===== src/rtl/program_counter_stack.sv =====
// Program counter with step-size increment, a DEPTH-entry call/return stack and sticky error flags.
// Optional feature macro: PC_WRAP_TRAP_EN (trap on PC/return-address wrap instead of wrapping silently).
module program_counter_stack #(
  parameter int WIDTH = 16,
  parameter int DEPTH = 8,
  parameter int STEP  = 1,
  localparam int DW   = $clog2(DEPTH + 1)
) (
  input  logic             clk,
  input  logic             reset_n,
  input  logic [WIDTH-1:0] in_value,
  input  logic             load,
  input  logic             call,
  input  logic             ret,
  input  logic             increment,
  input  logic             clear_err,
  output logic [WIDTH-1:0] out,
  output logic [DW-1:0]    stack_depth,
  output logic             overflow,
  output logic             underflow,
  output logic             wrap_err
);

`ifdef PC_WRAP_TRAP_EN
  localparam bit WRAP_TRAP = 1'b1;
`else
  localparam bit WRAP_TRAP = 1'b0;
`endif

  localparam int AW = (DEPTH > 1) ? $clog2(DEPTH) : 1;
  localparam logic [DW-1:0] FULL = DW'(DEPTH);

  logic [WIDTH-1:0] pc_q, pc_d;
  logic [DW-1:0]    depth_q, depth_d;
  logic             ovf_q, unf_q, wrap_q;
  logic             ovf_set, unf_set, wrap_set;
  logic             push;
  logic [WIDTH:0]   pc_plus;
  logic [AW-1:0]    push_idx, pop_idx;
  logic [WIDTH-1:0] stack_mem [DEPTH];

  // Extra MSB of the sum is the wrap indicator for both increment and return address.
  assign pc_plus  = {1'b0, pc_q} + (WIDTH + 1)'(STEP);
  assign push_idx = AW'(depth_q);
  assign pop_idx  = AW'(depth_q - DW'(1));

  always_comb begin
    pc_d     = pc_q;
    depth_d  = depth_q;
    ovf_set  = 1'b0;
    unf_set  = 1'b0;
    wrap_set = 1'b0;
    push     = 1'b0;
    if (load) begin
      pc_d = in_value;
    end else if (call) begin
      pc_d     = in_value;
      wrap_set = WRAP_TRAP && pc_plus[WIDTH];
      if (depth_q == FULL) begin
        ovf_set = 1'b1;
      end else begin
        push    = 1'b1;
        depth_d = depth_q + DW'(1);
      end
    end else if (ret && (depth_q != '0)) begin
      pc_d    = stack_mem[pop_idx];
      depth_d = depth_q - DW'(1);
    end else if (ret || increment) begin
      // Empty ret falls back to an increment and additionally flags underflow.
      unf_set = ret;
      if (WRAP_TRAP && pc_plus[WIDTH]) begin
        wrap_set = 1'b1;
      end else begin
        pc_d = pc_plus[WIDTH-1:0];
      end
    end
  end

  always_ff @(posedge clk or negedge reset_n) begin
    if (!reset_n) begin
      pc_q    <= '0;
      depth_q <= '0;
      ovf_q   <= 1'b0;
      unf_q   <= 1'b0;
      wrap_q  <= 1'b0;
    end else begin
      pc_q    <= pc_d;
      depth_q <= depth_d;
      // Set beats clear when both happen on the same edge.
      ovf_q   <= ovf_set  | (ovf_q  & ~clear_err);
      unf_q   <= unf_set  | (unf_q  & ~clear_err);
      wrap_q  <= wrap_set | (wrap_q & ~clear_err);
    end
  end

  // Stack contents need no reset; only entries below depth_q are ever read.
  always_ff @(posedge clk) begin
    if (push) stack_mem[push_idx] <= pc_plus[WIDTH-1:0];
  end

  assign out         = pc_q;
  assign stack_depth = depth_q;
  assign overflow    = ovf_q;
  assign underflow   = unf_q;
  assign wrap_err    = wrap_q;

endmodule


===== config.mk =====
export PLATFORM = asap7
export DESIGN_NAME = program_counter_stack
export DESIGN_NICKNAME = d
export VERILOG_FILES = /design/src/rtl/program_counter_stack.sv
export SDC_FILE = /design/constraint.sdc
export NUM_CORES = 1
export LEC_CHECK = 0
export BUFFER_PORTS_ARGS = -buffer_cell BUFx2_ASAP7_75t_R
export CELL_PAD_IN_SITES_DETAIL_PLACEMENT = 1
export CELL_PAD_IN_SITES_GLOBAL_PLACEMENT = 1
export CORE_MARGIN = 2
export CORE_UTILIZATION = 34
export CORNER = TC
export CTS_CLUSTER_SIZE = 28
export DETAILED_ROUTE_END_ITERATION = 7
export GPL_TIMING_DRIVEN = 0
export HOLD_SLACK_MARGIN = 10.0
export MAX_ROUTING_LAYER = M5
export PLACE_DENSITY = 0.62
export SLEW_MARGIN = 15
export SYNTH_ARGS = -nofsm -noshare
export SYNTH_HDL_FRONTEND = slang
export SYNTH_SLANG_ARGS = --single-unit
export TNS_END_PERCENT = 100

===== constraint.sdc =====
# times in ps, capacitances in fF
create_clock -name clk -period 870 [get_ports clk]
set_clock_uncertainty 20 [all_clocks]
set_input_delay 43.5 -clock clk [delete_from_list [all_inputs] [get_ports clk]]
set_output_delay 43.5 -clock clk [all_outputs]
set_load 2 [all_outputs]

===== asap7_excerpts/config.mk =====
# Some lines of asap7/config.mk
# The design's config.mk overrides what is set with ?=.
export DONT_USE_CELLS          = *x1p*_ASAP7* *xp*_ASAP7*
export DONT_USE_CELLS          += SDF* ICG*
export MIN_ROUTING_LAYER       ?= M2
export MIN_CLK_ROUTING_LAYER   ?= M4
export MAX_ROUTING_LAYER       ?= M7

===== asap7_excerpts/tech.lef =====
# Some lines of asap7/lef/asap7_tech_1x_201209.lef
LAYER M1
  TYPE ROUTING ;
  DIRECTION VERTICAL ;
  PITCH 0.036 ;
  WIDTH 0.018 ;
END M1
LAYER M2
  TYPE ROUTING ;
  DIRECTION HORIZONTAL ;
  WIDTH 0.018 ;
  PITCH 0.045 0.036 ;
END M2
LAYER M3
  TYPE ROUTING ;
  DIRECTION VERTICAL ;
  PITCH 0.036 ;
  WIDTH 0.018 ;
END M3
LAYER M4
  TYPE ROUTING ;
  DIRECTION HORIZONTAL ;
  PITCH 0.048 ;
  WIDTH 0.024 ;
END M4
LAYER M5
  TYPE ROUTING ;
  DIRECTION VERTICAL ;
  PITCH 0.048 ;
  WIDTH 0.024 ;
END M5
LAYER M6
  TYPE ROUTING ;
  DIRECTION HORIZONTAL ;
  PITCH 0.064 ;
  WIDTH 0.032 ;
END M6
LAYER M7
  TYPE ROUTING ;
  DIRECTION VERTICAL ;
  PITCH 0.064 ;
  WIDTH 0.032 ;
  TYPE ROUTING ;
  DIRECTION VERTICAL ;
END M7
# Some lines of asap7/lef/asap7sc7p5t_28_R_1x_220121a.lef
SITE asap7sc7p5t
  CLASS CORE ;
  SIZE 0.054 BY 0.270 ;
END asap7sc7p5t

===== asap7_excerpts/setRC.tcl =====
# Some lines of asap7/setRC.tcl
# kohm/um and fF/um, for estimates until the routed wires are extracted.
set_layer_rc -layer M2 -resistance 4.62311E-02 -capacitance 1.84542E-01
set_layer_rc -layer M3 -resistance 3.63251E-02 -capacitance 1.53955E-01
set_layer_rc -layer M4 -resistance 2.03083E-02 -capacitance 1.89434E-01
set_layer_rc -layer M5 -resistance 1.93005E-02 -capacitance 1.71593E-01
set_layer_rc -layer M6 -resistance 1.18619E-02 -capacitance 1.76146E-01
set_layer_rc -layer M7 -resistance 1.25311E-02 -capacitance 1.47030E-01
set_wire_rc -signal -resistance 3.23151E-02 -capacitance 1.73323E-01
set_wire_rc -clock -resistance 5.13971E-02 -capacitance 1.44549E-01

===== asap7_excerpts/cells.lib =====
/* Excerpt of the cell library that the flow read, with its values unchanged. Cells: for some kinds
   of gate, the type with the most instances after synthesis of the first run. It also covers part
   of the worst setup path after synthesis of the first run. Some of that path's arcs have their
   delay table, in full. The other tables are samples, cut to their first index points. Units and
   nominal conditions, the same in each file, are given once. Other cells, attributes and tables are
   omitted. */
/* asap7/lib/NLDM/asap7sc7p5t_INVBUF_RVT_TT_nldm_220122.lib.gz */
library (asap7sc7p5t_INVBUF_RVT_TT_nldm_211120) {
  delay_model : table_lookup;
  capacitive_load_unit (1,ff);
  leakage_power_unit : "1pW";
  time_unit : "1ps";
  voltage_unit : "1V";
  nom_temperature : 25;
  nom_voltage : 0.7;
  operating_conditions (PVT_0P7V_25C) {
    process : 1;
    temperature : 25;
    voltage : 0.7;
  }
  cell (BUFx2_ASAP7_75t_R) {
    area : 0.0729;
    leakage_power () {
      value : 136.426;
    }
    pin (Y) {
      direction : output;
      function : "A";
      max_capacitance : 92.16;
    }
    pin (A) {
      direction : input;
      capacitance : 0.534279;
    }
  }
  cell (INVx1_ASAP7_75t_R) {
    area : 0.04374;
    leakage_power () {
      value : 51.1588;
    }
    pin (Y) {
      direction : output;
      function : "!A";
      max_capacitance : 46.08;
    }
    pin (A) {
      direction : input;
      capacitance : 0.619928;
    }
  }
}
/* asap7/lib/NLDM/asap7sc7p5t_OA_RVT_TT_nldm_211120.lib.gz */
library (asap7sc7p5t_OA_RVT_TT_nldm_211120) {
  lu_table_template (delay_template_7x7_x1) {
    variable_1 : input_net_transition;
    variable_2 : total_output_net_capacitance;
  }
  cell (OA21x2_ASAP7_75t_R) {
    area : 0.10206;
    leakage_power () {
      value : 177.822;
    }
    pin (Y) {
      direction : output;
      function : "(A1 * B) + (A2 * B)";
      max_capacitance : 92.16;
    }
    pin (A1) {
      direction : input;
      capacitance : 0.554684;
    }
    pin (A2) {
      direction : input;
      capacitance : 0.584891;
    }
    pin (B) {
      direction : input;
      capacitance : 0.572654;
    }
  }
  cell (OA31x2_ASAP7_75t_R) {
    area : 0.2187;
    pin (Y) {
      direction : output;
      function : "(A1 * B1) + (A2 * B1) + (A3 * B1)";
      max_capacitance : 92.16;
      timing () {
        related_pin : "A3";
        timing_sense : positive_unate;
        timing_type : combinational;
        cell_fall (delay_template_7x7_x1) {
          index_1 ("5, 10, 20, 40, 80, 160, 320");
          index_2 ("1.44, 2.88, 5.76, 11.52, 23.04, 46.08, 92.16");
          values ( \
            "23.706, 27.2426, 33.0449, 43.1883, 62.2422, 99.7718, 174.616", \
            "24.9254, 28.4735, 34.2911, 44.4402, 63.5191, 101.043, 175.896", \
            "27.7707, 31.3022, 37.1234, 47.2792, 66.3604, 103.889, 178.741", \
            "32.913, 36.5482, 42.4222, 52.6287, 71.7143, 109.238, 184.094", \
            "39.8161, 43.4719, 49.5325, 60.0361, 79.4489, 116.975, 191.829", \
            "49.0869, 53.0753, 59.3428, 69.8973, 89.2849, 127.247, 202.304", \
            "60.6513, 65.1446, 71.8343, 82.6539, 102.14, 139.596, 214.639" \
          );
        }
      }
    }
    pin (A1) {
      direction : input;
      capacitance : 0.881756;
    }
    pin (A2) {
      direction : input;
      capacitance : 0.886317;
    }
    pin (A3) {
      direction : input;
      capacitance : 1.06364;
    }
    pin (B1) {
      direction : input;
      capacitance : 0.5018;
    }
  }
}
/* asap7/lib/NLDM/asap7sc7p5t_SEQ_RVT_TT_nldm_220123.lib */
library (asap7sc7p5t_SEQ_RVT_TT_nldm_220123) {
  power_lut_template (passive_power_template_7x1) {
    variable_1 : input_transition_time;
  }
  cell (DFFHQNx1_ASAP7_75t_R) {
    area : 0.2916;
    leakage_power () {
      value : 229.737;
    }
    pin (QN) {
      direction : output;
      function : "IQN";
      max_capacitance : 46.08;
    }
    pin (CLK) {
      direction : input;
      capacitance : 0.474736;
      internal_power () {
        when : "(!D * !QN)";
        fall_power (passive_power_template_7x1) {
          index_1 ("5, 10, 20");
          values ( \
            "0.573837, 0.570405, 0.564506" \
          );
        }
      }
    }
    pin (D) {
      direction : input;
      capacitance : 0.558822;
    }
    ff (IQN,IQNN) {
      clocked_on : "CLK";
      next_state : "!D";
    }
  }
}
/* asap7/lib/NLDM/asap7sc7p5t_SIMPLE_RVT_TT_nldm_211120.lib.gz */
library (asap7sc7p5t_SIMPLE_RVT_TT_nldm_211120) {
  lu_table_template (delay_template_7x7_x1) {
    variable_1 : input_net_transition;
    variable_2 : total_output_net_capacitance;
  }
  cell (NAND2x1_ASAP7_75t_R) {
    area : 0.08748;
    leakage_power () {
      value : 91.2355;
    }
    pin (Y) {
      direction : output;
      function : "(!A) + (!B)";
      max_capacitance : 46.08;
    }
    pin (A) {
      direction : input;
      capacitance : 0.990183;
    }
    pin (B) {
      direction : input;
      capacitance : 0.990331;
    }
  }
  cell (OR4x1_ASAP7_75t_R) {
    area : 0.10206;
    pin (Y) {
      direction : output;
      function : "(A) + (B) + (C) + (D)";
      max_capacitance : 46.08;
      timing () {
        related_pin : "B";
        timing_sense : positive_unate;
        timing_type : combinational;
        cell_fall (delay_template_7x7_x1) {
          index_1 ("5, 10, 20, 40, 80, 160, 320");
          index_2 ("0.72, 1.44, 2.88, 5.76, 11.52, 23.04, 46.08");
          values ( \
            "34.338, 38.4063, 45.0185, 56.0514, 75.7499, 113.464, 188.187", \
            "35.3552, 39.434, 46.0291, 57.0658, 76.7878, 114.492, 189.221", \
            "37.5363, 41.6042, 48.1986, 59.2439, 78.9521, 116.69, 191.4", \
            "42.1769, 46.2311, 52.866, 63.899, 83.5631, 121.275, 196.013", \
            "49.3899, 53.6617, 60.4896, 71.8317, 91.7006, 129.451, 204.191", \
            "60.6361, 65.0833, 72.185, 83.6649, 103.801, 142.077, 216.887", \
            "78.3083, 83.2131, 90.7215, 102.581, 122.955, 161.18, 236.412" \
          );
        }
      }
    }
    pin (A) {
      direction : input;
      capacitance : 0.596175;
    }
    pin (B) {
      direction : input;
      capacitance : 0.551855;
    }
    pin (C) {
      direction : input;
      capacitance : 0.547777;
    }
    pin (D) {
      direction : input;
      capacitance : 0.567232;
    }
  }
}

**The excerpt's cells in the synthesized netlist of the first run**

Instances and area:

| cell type | number | total area (um2) |
|---|---|---|
| NAND2x1 | 178 | 15.571 |
| DFFHQNx1 | 128 | 37.325 |
| OA21x2 | 118 | 12.043 |
| INVx1 | 90 | 3.937 |
| BUFx2 | 52 | 3.791 |
| OR4x1 | 2 | 0.204 |
| OA31x2 | 1 | 0.219 |
| types not in the excerpt (27) | 290 | 37.602 |
| all cells | 859 | 110.691 |

**Cell delays on the worst setup path before layout of the first run**

Ideal clock, no wire load.

- Path type: register to register
- Clock arrival at the launching flip-flop: 0.0 ps

Arcs:

| cell type | pins | transitions | input transition (ps) | load capacitance (fF) | arc delay (ps) |
|---|---|---|---|---|---|
| DFFASRHQNx1 | CLK->QN | rise->fall | 0.0 | 3.85 | 70.0 |
| OR5x1 | C->Y | fall->fall | 44.3 | 1.20 | 53.8 |
| BUFx6f | A->Y | fall->fall | 20.1 | 5.58 | 23.4 |
| OR4x2 | C->Y | fall->fall | 11.2 | 4.08 | 53.9 |
| OA31x2 | A3->Y | fall->fall | 26.8 | 1.55 | 29.8 |
| OR4x1 | B->Y | fall->fall | 14.1 | 1.12 | 38.5 |
| AOI22x1 | B2->Y | fall->rise | 17.0 | 0.56 | 14.5 |

- Data arrival time: 283.8 ps
- Data required time: 822.2 ps
- Setup slack: 538.4 ps

==> results.ini, run 1 <==
[run_status]
status=finished clean

[critical_path]
path_class=reg2reg
crit_path_start_kind=flop
crit_arrival_ps=410
r2r_setup_slack_ps=512
crit_path_end_kind=flop
required_ps=922
r2r-end=stack_mem[2][10]
worstSetupStartpoint=stack_depth[1]
crit_fanout=10
rr_worst_depth=7
r2r_start=stack_depth[1]
cp-endpoint=stack_mem[2][10]

[clocking]
h-tree-depth=4
ctsResizeCount=0
cts_tree=done
cts_buffer_depth=2
numCtsBuffers=17
clk_latency_ps=87
path_clk_slew_ps=17
cts_sinks=151
cts-root-buf=BUFx4
postCtsSetupBuffers=0
ctsHoldBuffers=50

[global_route]
grt_max_degree=24
grt.busiest_layer=M2
m2_usage_pct=17.9
track_usage_pct=9.81
grt_overflow=0
grt_use_m4_pct=1.49
first_global_vias=7605
m3_usage_pct=15.2
grt_pass1_wl_um=4430

[finish]
num_antenna_cells=0
drive_above_1_share_pct=43.6
final_area_um2=129
fin_nets=1018
syn2layout_area_growth_pct=16.6
final_common_cell=NAND2x1
mostFrequentLayoutCells=178 x NAND2x1, 149 x BUFx2, 128 x DFFHQNx1

[sta]
tns_ps=0
fmax_mhz=2790
finalCritPeriodShare_pct=41.2
grt_setup_unrepaired=no
setup_viol=0
hold_violations=0
slew_violations=0
fin_crit_ps=358
worstMarginPinSlew_ps=116
relSlewSlack_pct=63.8

[floorplan]
die_height_um=22.0
die-width_um=22.0
rows=66
design.die.area_um2=486
initial_core_util_pct=34.5
core_um2=320
ioPinCount=46

[synth]
syn-cell-area_um2=111
synth.distinct_cells=34
synth_flop_cell=DFFHQNx1
seq_area_frac_synth_pct=41.6
ys_ff_latch=151
avgSynthCellArea_um2=0.129
syn_inst=859
async_flop_share_pct=15.2
ys_warn_count=1

[detailed_routing]
dr.pass1.iters=4
wl_um=3020
ant_nets=0
routed_via_density=7.22
vias=8230
first_iter_violations=160
drc_errors=0
wire_per_inst_um=2.65

[placed_design]
place_area_um2=119
gp_congestion=0.620
port_buffers=45
dp.final_hpwl_um=2180

[pwr]
finalPower_mw=1.22
p_leak_nw=104
ir_drop_uv=2270
power.density_nw_per_um2=9420

[flow_run]
maxCapViolations=0

[min_path]
hold_class=in2async

==> critical path, cell delays in order (launching register included) <==
cell and delay [ps]:
DFFASRHQNx1 68, BUFx3 34, BUFx3 35, BUFx2 39, OR3x1 49, BUFx2 47, NAND2x1 20, OA21x2 23
==> worst min path at each step <==
stage                     cells after the start  slack (ps)  startpoint       end
final                                         5          15     reset_n    out[4]
after global routing                          5          12     reset_n    out[4]
after floorplan                               0           2     reset_n    out[0]
after detailed placement                      2          38   clear_err  wrap_err
after CTS                                     5          12     reset_n  wrap_err
after global placement                        2          37   clear_err  wrap_err
==> cell usage after synthesis (12+ instances only) <==
cell	number	area [um2]
INVx1	90	3.94
OA211x2	80	9.33
DFFHQNx1	128	37.3
XNOR2x2	16	2.57
NAND2x1	178	15.6
OA21x2	118	12.0
NOR2x1	24	2.10
OR3x1	39	3.41
DFFASRHQNx1	23	8.72
OA22x2	12	1.75
AO21x1	29	2.54
BUFx2	52	3.79
==> logic make-up (layout without fill, tap and decap cells) <==
kind of cell / count (synthesis) / after routing / synth area share, %
xor gates and xnor gates: 19 / 19 / 2.77
DFF: 151 / 151 / 41.6
other: 1 / 23 / 0.0395
AOI/OAI and AO/OA: 257 / 257 / 25.4
buffers and inverters: 151 / 278 / 7.69
and+or+nand+nor: 280 / 280 / 22.5
==> routing by layer <==
layer / part of all wire [%] / vias to the layer above / wire length [um]
M5: 2.9 / 0 / 89
M3: 48 / 286 / 1450
M4: 4.8 / 64 / 145
M7: 0 / - / 0
M6: 0 / 0 / 0
M1: - / 3127 / -
M2: 44 / 4753 / 1330
==> layout make-up <==
cell class              count  area, um2
clock inverters             5      0.423
well taps                 132       3.85
tie cells                  23       1.01
plain buffers              59       4.46
inverters                  92       4.05
clock buffers              27       6.21
repair buffers             95       6.93
multi-input cells         556       56.1
fillers                  2015        191
flip-flops and latches    151       46.0
==> metrics by stage <==
stage	hold WS, ps	std cells	util (%)	setup WS [ps]
6_report	15.1	1140	40.3	512
2_1_floorplan	2.34	881	-	538
4_1_cts	11.8	1140	40.3	511
5_1_grt	12.2	1140	40.3	498
3_5_place_dp	37.9	1058	37.1	512
3_3_place_gp	37.2	1058	37.1	511
==> registers in the layout, summed over array words and instances, names as in the netlist <==
signal / flops
out: 16
overflow: 1
stack_depth: 4
stack_mem: 128
underflow: 1
wrap_err: 1
==> power breakdown <==
group | total (mW) | switching (mW) | internal, mW | leakage (nW)
clock | 0.240 | 0.0861 | 0.154 | 9.97
combinational | 0.527 | 0.246 | 0.280 | 61.1
sequential | 0.449 | 0.0737 | 0.375 | 33.1
Power figures use the tool's default switching activity.
==> run 2: changes to the inputs <==
Clock period 870 ps to 330 ps, I/O delays scaled along.
==> results.ini, run 2 (same netlist as run 1, synthesis figures left out) <==
[finish]
final_area_um2=134
fin_nets=1061
multiInputGateArea_um2=56.4
seqCellArea_um2=46.0
largest_reg_flops=128
syn2layout_area_growth_pct=20.8
drive_above_1_share_pct=46.7
mostFrequentLayoutCells=177 x NAND2x1, 166 x BUFx2, 128 x DFFHQNx1
num_antenna_cells=0
regMostFlops=stack_mem
fill_cells=2008
final_common_cell=NAND2x1

[pwr]
power.density_nw_per_um2=24400
p_leak_nw=111
finalPower_mw=3.26
ir_drop_uv=6480

[critical_path]
crit_arrival_ps=376
crit_path_start_kind=flop
r2r_setup_slack_ps=-2
crit_chain=OR5x1 > BUFx6f > OR4x2 > OA31x2 > OR4x1 > AOI22x1
path_class=reg2reg
max_stage_delay_ps=62
crit_fanout=6
rr_worst_depth=6
worstSetupStartpoint=out[4]
r2r_start=out[4]
crit_path_end_kind=flop
required_ps=374
cp-endpoint=out[14]
crit_slowest_cell=DFFASRHQNx1
r2r-end=out[14]

[floorplan]
ioPinCount=46
die_height_um=22.0
rows=66
core_um2=320
die-width_um=22.0
design.die.area_um2=486
initial_core_util_pct=34.5

[detailed_routing]
routed_via_density=7.12
wl_um=3090
first_iter_violations=157
ant_nets=0
drc_errors=0
dr.pass1.iters=6
vias=8418
drt-m2-wl_um=1320
wl_m4_um=170
wl_m3_um=1520
wire_per_inst_um=2.62

[clocking]
clk_latency_ps=86
numCtsBuffers=17
cts_sinks=151
path_clk_slew_ps=16
cts_tree=done
cts-root-buf=BUFx4
h-tree-depth=4
cts_buffer_depth=2

[global_route]
grt_max_degree=24
track_usage_pct=10.0
grt_overflow=0
first_global_vias=7812
grt_pass1_wl_um=4550

[placed_design]
dp_slack_ps=-28.8
gp_congestion=0.608
place_area_um2=119
dp.final_hpwl_um=2170
port_buffers=45

[sta]
setup_slack_ps=-1.64
hold_ws_ps=14.6
fmax_mhz=3020
worstMarginPinSlew_ps=110
hold_violations=0
tns_ps=-1.64
finalCritPeriodShare_pct=100
grt_setup_unrepaired=yes
slew_violations=0
setup_viol=1
relSlewSlack_pct=65.7
fin_crit_ps=332

[flow_run]
maxCapViolations=0

[min_path]
hold_class=in2reg

[run_status]
violations=setup timing
status=finished with violations

## run 2: cell count changes in the layout (fill, tap and decap cells not counted), sizes merged
cell / delta
BUF: +44
INV: -1
## run 2: repair_timing
action / CTS / global route
endpoints found under the setup margin: 104 / 69
pin swaps: 3 / 3
hold buffers: 81 / 1
hold endpoints to repair: 68 / 1
setup buffers: 8 / 3
resized for setup: 27 / 13
## run 2: metal layers
layer / up-vias / track usage [%] / share of wire [%]
M6: 0 / - / 0
M1: 3213 / - / -
M3: 301 / 16.1 / 49
M2: 4846 / 17.9 / 43
M5: 0 / 1.65 / 2.5
M4: 58 / 1.67 / 5.5
M7: - / - / 0
## run 2: power by group
group | switching [mW] | internal (mW)
Clock | 0.227 | 0.418
Sequential | 0.192 | 0.990
Combinational | 0.664 | 0.768
## run 2: cell type report
class                      count  share of cell area (%)
multi-input combinational    556                    42.2
sequential                   151                    34.4
timing repair buffer         138                    7.80
clock buffer                  28                    4.80
buffer                        59                    3.85
inverter                      92                    3.04
tap                          132                    2.88
tie                           23                   0.752
clock inverter                 4                   0.273
## run 2: critical path, delay by kind of cell (launching register included)
family | cells | cell delay [ps]
and+or+nand+nor | 3 | 150
DFF | 1 | 62
AOI/OAI and AO/OA | 2 | 49
buffers and inverters | 1 | 24
## run 2: worst min-delay path by stage
stage,from,end,depth (start not counted)
2_1_floorplan,reset_n,out[0],0
3_3_place_gp,clear_err,wrap_err,2
3_5_place_dp,clear_err,wrap_err,2
4_1_cts,in_value[0],out[0],6
5_1_grt,in_value[0],out[0],6
6_report,in_value[0],out[0],6
## run 2: through the flow
| stage | utilization [%] | cells |
|---|---|---|
| 5_1_grt | 41.7 | 1183 |
| 4_1_cts | 41.5 | 1179 |
| 3_5_place_dp | 37.1 | 1058 |
| 2_1_floorplan | - | 881 |
| 6_report | 41.7 | 1183 |
| 3_3_place_gp | 37.1 | 1058 |
